==> config.mk <==
export PLATFORM = ihp-sg13g2
export DESIGN_NAME = uart_tx_serializer
export DESIGN_NICKNAME = d
export VERILOG_FILES = /design/src/rtl/uart_tx_serializer.sv
export SDC_FILE = /design/constraint.sdc
export NUM_CORES = 1
export LEC_CHECK = 0
export ABC_AREA = 1
export BUFFER_PORTS_ARGS = -buffer_cell sg13g2_buf_2
export CAP_MARGIN = 20
export CORE_MARGIN = 24
export CORE_UTILIZATION = 55
export CTS_BUF_LIST = sg13g2_buf_8
export CTS_CLUSTER_SIZE = 4
export DETAILED_ROUTE_END_ITERATION = 16
export PLACE_DENSITY = 0.72
export SKIP_CTS_REPAIR_TIMING = 1
export SLEW_MARGIN = 40
export SYNTH_ARGS = -nofsm -noshare
export SYNTH_HDL_FRONTEND = slang
export SYNTH_SLANG_ARGS = --single-unit
==> constraint.sdc <==
create_clock -name clk -period 2.3 [get_ports clk]
set_input_delay 0.46 -clock clk [delete_from_list [all_inputs] [get_ports clk]]
set_output_delay 0.46 -clock clk [all_outputs]
set_load 0.01 [all_outputs]
==> src/rtl/uart_tx_serializer.sv <==
// 8N1 / 8E1 / 8O1 UART transmitter fed by the Tx data and send registers; tx falls one cycle after the send trigger.
// No backpressure: a send outside IDLE is dropped, and tx_busy / tx_fsm_in_STOP_S let the core poll for completion.
module uart_tx_serializer #(
  parameter int BAUD_DIV   = 434,
  parameter bit PARITY_EN  = 1'b1,
  parameter bit PARITY_ODD = 1'b0
) (
  input  logic       clk,
  input  logic       rst,
  input  logic       tx_data_en,
  input  logic [7:0] Tx_Data_w,
  input  logic       tx_send_en,
  input  logic       tx_send,
  output logic       tx,
  output logic       tx_busy,
  output logic       tx_fsm_in_STOP_S,
  output logic       tx_done
);

  localparam int CW = (BAUD_DIV > 1) ? $clog2(BAUD_DIV) : 1;
  localparam logic [CW-1:0] BAUD_LAST = CW'(BAUD_DIV - 1);
  // tx_done is registered, so it is set one count early to land on the final STOP cycle.
  localparam logic [CW-1:0] DONE_AT   = CW'(BAUD_DIV - 2);

  typedef enum logic [2:0] {
    IDLE   = 3'd0,
    START  = 3'd1,
    DATA   = 3'd2,
    PARITY = 3'd3,
    STOP   = 3'd4
  } state_t;

  state_t        state;
  logic [7:0]    hold_q;
  logic [7:0]    shift_q;
  logic          parity_q;
  logic [CW-1:0] baud_cnt;
  logic [2:0]    bit_cnt;
  logic          baud_last;
  logic [7:0]    send_byte;

  assign baud_last = (baud_cnt == BAUD_LAST);
  assign send_byte = tx_data_en ? Tx_Data_w : hold_q;

  always_ff @(posedge clk or negedge rst) begin
    if (!rst) begin
      hold_q <= 8'h00;
    end else if (tx_data_en) begin
      hold_q <= Tx_Data_w;
    end
  end

  always_ff @(posedge clk or negedge rst) begin
    if (!rst) begin
      state            <= IDLE;
      tx               <= 1'b1;
      tx_busy          <= 1'b0;
      tx_fsm_in_STOP_S <= 1'b0;
      tx_done          <= 1'b0;
      shift_q          <= 8'h00;
      parity_q         <= 1'b0;
      baud_cnt         <= '0;
      bit_cnt          <= 3'd0;
    end else begin
      tx_done <= 1'b0;
      case (state)
        IDLE: begin
          baud_cnt <= '0;
          if (tx_send_en && tx_send) begin
            state    <= START;
            tx       <= 1'b0;
            tx_busy  <= 1'b1;
            shift_q  <= send_byte;
            parity_q <= (^send_byte) ^ PARITY_ODD;
            bit_cnt  <= 3'd0;
          end
        end
        START: begin
          if (baud_last) begin
            baud_cnt <= '0;
            state    <= DATA;
            tx       <= shift_q[0];
          end else begin
            baud_cnt <= baud_cnt + CW'(1);
          end
        end
        DATA: begin
          if (baud_last) begin
            baud_cnt <= '0;
            if (bit_cnt == 3'd7) begin
              if (PARITY_EN) begin
                state <= PARITY;
                tx    <= parity_q;
              end else begin
                state            <= STOP;
                tx               <= 1'b1;
                tx_fsm_in_STOP_S <= 1'b1;
              end
            end else begin
              bit_cnt <= bit_cnt + 3'd1;
              shift_q <= {1'b0, shift_q[7:1]};
              tx      <= shift_q[1];
            end
          end else begin
            baud_cnt <= baud_cnt + CW'(1);
          end
        end
        PARITY: begin
          if (baud_last) begin
            baud_cnt         <= '0;
            state            <= STOP;
            tx               <= 1'b1;
            tx_fsm_in_STOP_S <= 1'b1;
          end else begin
            baud_cnt <= baud_cnt + CW'(1);
          end
        end
        STOP: begin
          if (baud_cnt == DONE_AT) begin
            tx_done <= 1'b1;
          end
          if (baud_last) begin
            baud_cnt         <= '0;
            state            <= IDLE;
            tx_busy          <= 1'b0;
            tx_fsm_in_STOP_S <= 1'b0;
          end else begin
            baud_cnt <= baud_cnt + CW'(1);
          end
        end
        default: begin
          state            <= IDLE;
          tx               <= 1'b1;
          tx_busy          <= 1'b0;
          tx_fsm_in_STOP_S <= 1'b0;
          baud_cnt         <= '0;
        end
      endcase
    end
  end

endmodule

### Yosys cells after proc, flatten, opt, wreduce, memory -nomap -nowiden

Cells that the tools add are included.

| word-level totals | value |
|---|---|
| bits in registers | 36 |
| output and inout bits | 4 |
| word-level logic and storage cells | 72 |

| cells by class | value |
|---|---|
| bitwise operators | 3 |
| muxes and demuxes | 30 |
| reduce and logical (&&, ||, !) cells | 13 |
| equality and inequality tests | 14 |
| add/subtract/negate cells | 2 |

Operators by type and width:

| operator | number |
|---|---|
| $mux W8 | 4 |
| $mux W3 | 9 |
| $eq A9 B9 Y1 const B | 2 |
| $mux W9 | 2 |
| $pmux W8 S2 | 1 |
| $pmux W3 S5 | 1 |
| $ne A2 B2 Y1 const B | 7 |
| $add A9 B1 Y9 const B | 1 |
| $mux W1 | 9 |
| $reduce_xor A8 Y1 | 1 |
| $eq A3 B2 Y1 const B | 2 |
| $eq A3 B3 Y1 const B | 2 |
| $pmux W1 S3 | 2 |
| $pmux W3 S2 | 1 |
| $reduce_and A3 Y1 | 2 |
| $reduce_and A6 Y1 | 1 |
| $reduce_or A3 Y1 | 2 |
| $pmux W1 S5 | 1 |
| $reduce_and A5 Y1 | 1 |
| $reduce_and A4 Y1 | 1 |
| $reduce_or A4 Y1 | 1 |
| $add A3 B1 Y3 const B | 1 |
| $eq A3 B1 Y1 const B | 1 |
| $logic_not A3 Y1 | 1 |
| other kinds (4) | 6 |

### Logic depth before layout (Yosys ltp)

| depth | value |
|---|---|
| depth in word-level cells | 4 |
| mapped depth | 12 |
| gate-level depth less buffers | 11 |

### Worst setup path after synthesis

OpenSTA, ideal clock, no wires.

| timing | value |
|---|---|
| path kind | input -> register |
| start | in tx_data_en |
| end | reg parity_q |
| data arrival time | 1.111 ns |
| slack | 1.073 ns |
| stages | 10 |
| cells stage by stage | inv_1 -> buf_8 -> nand2_1 -> nand2_1 -> xnor2_1 -> xnor2_1 -> nand2_1 -> nand2_1 -> nand2_1 -> nand2_1 |

| between the ends | value |
|---|---|
| longest elaborated chain between the ends | 2 |

RTL lines:

| element | line | RTL |
|---|---|---|
| start, declared | 10 | `input logic tx_data_en,` |
| $mux W8 | - |  |
| named net send_byte[4] | 40 | `logic [7:0] send_byte;` |
| $reduce_xor A8 Y1 | 74 | `parity_q <= (^send_byte) ^ PARITY_ODD;` |
| end signal, assigned | 74 |  |
| end, declared | 36 | `logic parity_q;` |

The timed path passes the listed nets, and every way through them passes these cells.
A chain may end at the register's enable or synchronous reset.

### Worst setup path in the final report

| timing | value |
|---|---|
| start | reg baud_cnt[7] |
| end | reg shift_q[5] |

| between the ends | value |
|---|---|
| longest elaborated chain between the ends | 3 |

RTL lines:

| element | line | RTL |
|---|---|---|
| start, declared | 37 | `logic [CW-1:0] baud_cnt;` |
| start signal, assigned | 84 | `baud_cnt <= baud_cnt + CW'(1);` |
| start signal, assigned | 105 | `baud_cnt <= baud_cnt + CW'(1);` |
| start signal, assigned | 115 | `baud_cnt <= baud_cnt + CW'(1);` |
| $eq A9 B9 Y1 | 42 | `assign baud_last = (baud_cnt == BAUD_LAST);` |
| $ne A2 B2 Y1 (no line) | - |  |
| $reduce_and A4 Y1 (no line) | - |  |
| end signal, assigned | 73 | `shift_q <= send_byte;` |
| end signal, assigned | 101 | `shift_q <= {1'b0, shift_q[7:1]};` |
| end, declared | 35 | `logic [7:0] shift_q;` |

Every way passes these cells.

==> out/results.env <==
TIMING.CRITICAL_PATH.TO_TYPE='flip-flop'
WORSTREG2REGSTART='baud_cnt[7]$_DFF_PN0_'
POWER_LEAKAGE_uW=0.150
SYNTHDISTINCTLIBCELLS=26
CORE_AREA_UM2=6060
NETLIST_INSTANCES=250
UNREPAIRED_SETUP_ENDPOINTS_AFTER_GLOBAL_ROUTING='no'
CLOCK_PERIOD_MINUS_FINAL_WORST_SETUP_SLACK_PS=1470
TAPS=0
PLACE_WORST_SETUP_SLACK_PS=778
PATH_CLK_SLEW_PS=30
POST_ROUTE_SETUP_TNS_PS=0
DIE_HEIGHT_UM=128
DRC=0
TOTAL_SWITCHING_POWER_uW=557
CLOCK_PATH_BUFFERS=2
CRITPATHSLOWESTCELL='sg13g2_nand3_1'
DESIGN_AREA_UM2=3920
R2R_SLACK_PS=830
DRT_WL_TOTAL_UM=5070
SYN_NETS=263
TIMING.REG2REG.WORST_PATH_DEPTH=8
GR-USAGE-ALL-LAYERS_PCT=4.61
SETUP.WORST_PATH.START_CLASS='flip-flop'
WORST_SKEW_PAIR.LATE_LATENCY_PS=170
WORSTPATHCELLLIST='nand2_2 -> nor3_2 -> nand3_1 -> nand2_2 -> nand3_1 -> buf_1 -> buf_1 -> o21ai_1'
HOLD_PATH.CLASS='flip-flop to flip-flop'
POST_SYNTH_INSTANCE_AREA_UM2=3550
TIMING.CRITICAL_PATH.ARRIVAL_PS=1510
YS_TOP_CELLS_BY_AREA='sg13g2_dfrbpq_1, sg13g2_nand2_1, sg13g2_inv_1'
FLOORPLAN.DIE_AREA_UM2=16500
SYNTH_LARGEST_AREA_CELL='sg13g2_dfrbpq_1'
DEPTH_OF_THE_CTS_H_TREE=3
SYNTH_COMB_AREA_LEADER='simple AND/OR/NAND/NOR gates'
SHARE_SEQ_OF_TOTAL_POWER_PCT=53.8
POST_SYNTHESIS_AREA_PER_INSTANCE_UM2=14.2
POWER_PER_CELL_AREA_nW_PER_UM2=546
RELSLEWSLACK_PCT=87.6
ANTENNA-DIODE-COUNT=0
GLOBAL_ROUTE_WIRE_LENGTH_BEFORE_REPAIR_UM=8530
INTERNAL_POWER_CONTRIBUTION_uW=1580
POST-LAYOUT-TOTAL-POWER_uW=2140
PLACE_HPWL_UM=4020
COMPOUND_GATE_PORTION_OF_THE_SYNTHESIZED_AREA_PCT=7.11
TIMING.HOLD.WORST.START='baud_cnt[0]$_DFF_PN0_'
OUTCOME='finished clean'
POWER.IR.VDD_WORST_V=0.00952
GR-TOTAL-OVERFLOW=0
DRT-VIAS-PER-INSTANCE=5.47
LAYOUT-DRIVE-GT1-SHARE_PCT=13.3
TOP_AREA_CELL_TYPE_SHARE_OF_THE_NETLIST_AREA_PCT=49.7
CTS_BUFFERS=9
PLACED_CELL_AREA_UM2=3690
DELAY_OF_THE_SLOWEST_CELL_ON_THE_WORST_PATH_PS=250
ROW_COUNT=20
P_SW_SHARE_PCT=26.0
TIMING.CRITICAL_PATH.REQUIRED_PS=2330
SYNTH_SEQ_AREA_SHARE_PCT=49.7
NUMBER_OF_GLOBAL_ROUTE_VIAS_BEFORE_REPAIR=1629
WORST-SLEW-PIN-TRANSITION_PS=311
GRT_MAX_DEGREE=9
CRITICAL-PATH-TOP-DELAY-FAMILY='simple AND/OR/NAND/NOR gates'
MUXSHAREOFSYNTHAREA_PCT=0
SYNTH-SEQ-CELLS=36
ANTENNA_FOUND_INITIAL=0
WORST-SETUP-PATH-TYPE='flip-flop to flip-flop'
TIMING_MAX_TRANSITION_VIOLATIONS_FINAL=0
CLK_ROOT_BUFFER_CELL='sg13g2_buf_8'
WHS_PATH_DEPTH=1
MAXCLOCKFREQUENCY_MHz=679
DRT_ITER0_MARKERS=50
PORT-BUFFER-COUNT=16
MIN_TO='baud_cnt[0]$_DFF_PN0_'
MAX-CAP-VIOLATIONS=0
ROUTE.VIAS.TOTAL=1559
TRITONCTS='built'
FINAL.PERIOD_UTILIZATION_PCT=64.1
SYN_TO_FINAL_GROWTH_PCT=10.7
SYNTH_SIMPLE_GATE_AREA_SHARE_PCT=32.9
NUM_PORTS=17
SYNTH_XOR_AREA_SHARE_PCT=3.28
ANTENNA_VIOLATING_NETS_POST_ROUTE=0
FIN_WS_PS=827
ROUTED_WIRE_LENGTH_PER_INSTANCE_UM=17.8
REPORT.FINAL.HOLD_VIOL_COUNT=0
FINAL-SETUP-VIOL-COUNT=0
FIN_WORST_SKEW_PS=3.47
NNETSFINAL=296
SHARE_COMB_OF_TOTAL_POWER_PCT=24.6
CP_NUM_BUF_INV=2
GP_ROUTABILITY_CONGESTION=0.460
YS.WARNINGS.COUNT=1
TIMING.RR.END='shift_q[5]$_DFFE_PN0P_'
PATH_MAX_FANOUT=7
HOLD_WS_PS=282
CLOCKPOWERSHARE_PCT=21.6
INITIAL_UTILIZATION_PCT=58.5
DIE_W_UM=128
CLOCK-SINKS=36
DRV_FANOUT=0
DRT_PASS_1_ITERS=4
power by group through the flow:
| stage | logic [µW] | registers, µW | clock network (µW) |
|---|---|---|---|
| after floorplan | 445 | 1150 | 0 |
| after detailed placement | 526 | 1160 | 0 |
| after global placement | 520 | 1160 | 0 |
| after global routing | 603 | 1160 | 496 |
| after CTS | 532 | 1150 | 471 |
| final | 527 | 1150 | 462 |
cell usage in the layout (no fill, tap or decap):
cell type and n:
sg13g2_xnor2_1 6, sg13g2_nor2b_1 4, sg13g2_buf_1 12, sg13g2_nor2b_2 3
sg13g2_inv_2 1, sg13g2_nor2_2 2, sg13g2_nand3_1 6, sg13g2_nand2_1 91
sg13g2_nand2b_1 2, sg13g2_nand2_2 4, sg13g2_nor3_2 2, sg13g2_buf_2 16
sg13g2_nand3b_1 1, sg13g2_nor3_1 11, sg13g2_xor2_1 2, sg13g2_buf_8 9
sg13g2_dfrbpq_1 36, sg13g2_a21o_1 2, sg13g2_nand4_1 1, sg13g2_inv_1 30
sg13g2_nor2_1 17, sg13g2_inv_4 1, sg13g2_and4_1 1, sg13g2_o21ai_1 15
sg13g2_a21oi_1 10
through the flow:
| step | cells | util (%) |
|---|---|---|
| final | 285 | 64.8 |
| after global routing | 285 | 64.8 |
| after CTS | 285 | 64.8 |
| after detailed placement | 272 | 60.9 |
| after global placement | 272 | 60.9 |
| after floorplan | 250 | - |
Yosys cell counts:
cell,n
sg13g2_buf_8,2
sg13g2_nor2b_2,3
sg13g2_a21o_1,2
sg13g2_and4_1,1
sg13g2_xnor2_1,6
sg13g2_nand4_1,1
sg13g2_nand2_1,91
sg13g2_nand2_2,4
sg13g2_nand3b_1,1
sg13g2_inv_2,1
sg13g2_nor2_2,2
sg13g2_nand2b_1,2
sg13g2_buf_2,2
sg13g2_nor2_1,17
sg13g2_inv_4,1
sg13g2_nor3_1,11
sg13g2_buf_1,1
sg13g2_nor2b_1,4
sg13g2_nand3_1,6
sg13g2_inv_1,26
sg13g2_o21ai_1,15
sg13g2_xor2_1,2
sg13g2_nor3_2,2
sg13g2_buf_4,1
sg13g2_dfrbpq_1,36
sg13g2_a21oi_1,10
state kept, by name (all words and copies together) (netlist names):
signal            count
baud_cnt              9
bit_cnt               3
hold_q                8
parity_q              1
shift_q               8
state                 3
tx                    1
tx_busy               1
tx_done               1
tx_fsm_in_STOP_S      1
final cells by class:
| cell class | instances | area [µm²] |
|---|---|---|
| Fill cell | 330 | 2140 |
| Sequential cell | 36 | 1760 |
| Multi-Input combinational cell | 180 | 1530 |
| Timing Repair Buffer | 28 | 232 |
| Clock buffer | 9 | 212 |
| Inverter | 28 | 160 |
| Clock inverter | 4 | 21.8 |
metal layers:
metal	GRT usage (%)	routed length (µm)	up-vias
Metal1	-	-	876
Metal4	0	54	0
Metal3	7.87	2410	8
Metal5	0	0	-
Metal2	10.9	2610	675
cell families (layout without fill, tap and decap cells):
family,after synthesis,in the layout
simple gates,145,145
flops,36,36
xor+xnor,8,8
compound gates,27,27
buf+inv,34,69
worst max path at each step:
stage | start | to | slack, ps | depth (start not counted)
final | baud_cnt[7]$_DFF_PN0_ | shift_q[5]$_DFFE_PN0P_ | 830 | 8
after global routing | baud_cnt[7]$_DFF_PN0_ | shift_q[4]$_DFFE_PN0P_ | 690 | 8
after CTS | baud_cnt[7]$_DFF_PN0_ | shift_q[5]$_DFFE_PN0P_ | 810 | 8
after detailed placement | tx_data_en | parity_q$_DFFE_PN0P_ | 780 | 11
after global placement | tx_data_en | parity_q$_DFFE_PN0P_ | 800 | 11
after floorplan | tx_data_en | parity_q$_DFFE_PN0P_ | 1070 | 10
(Power assumes the default switching activity.)
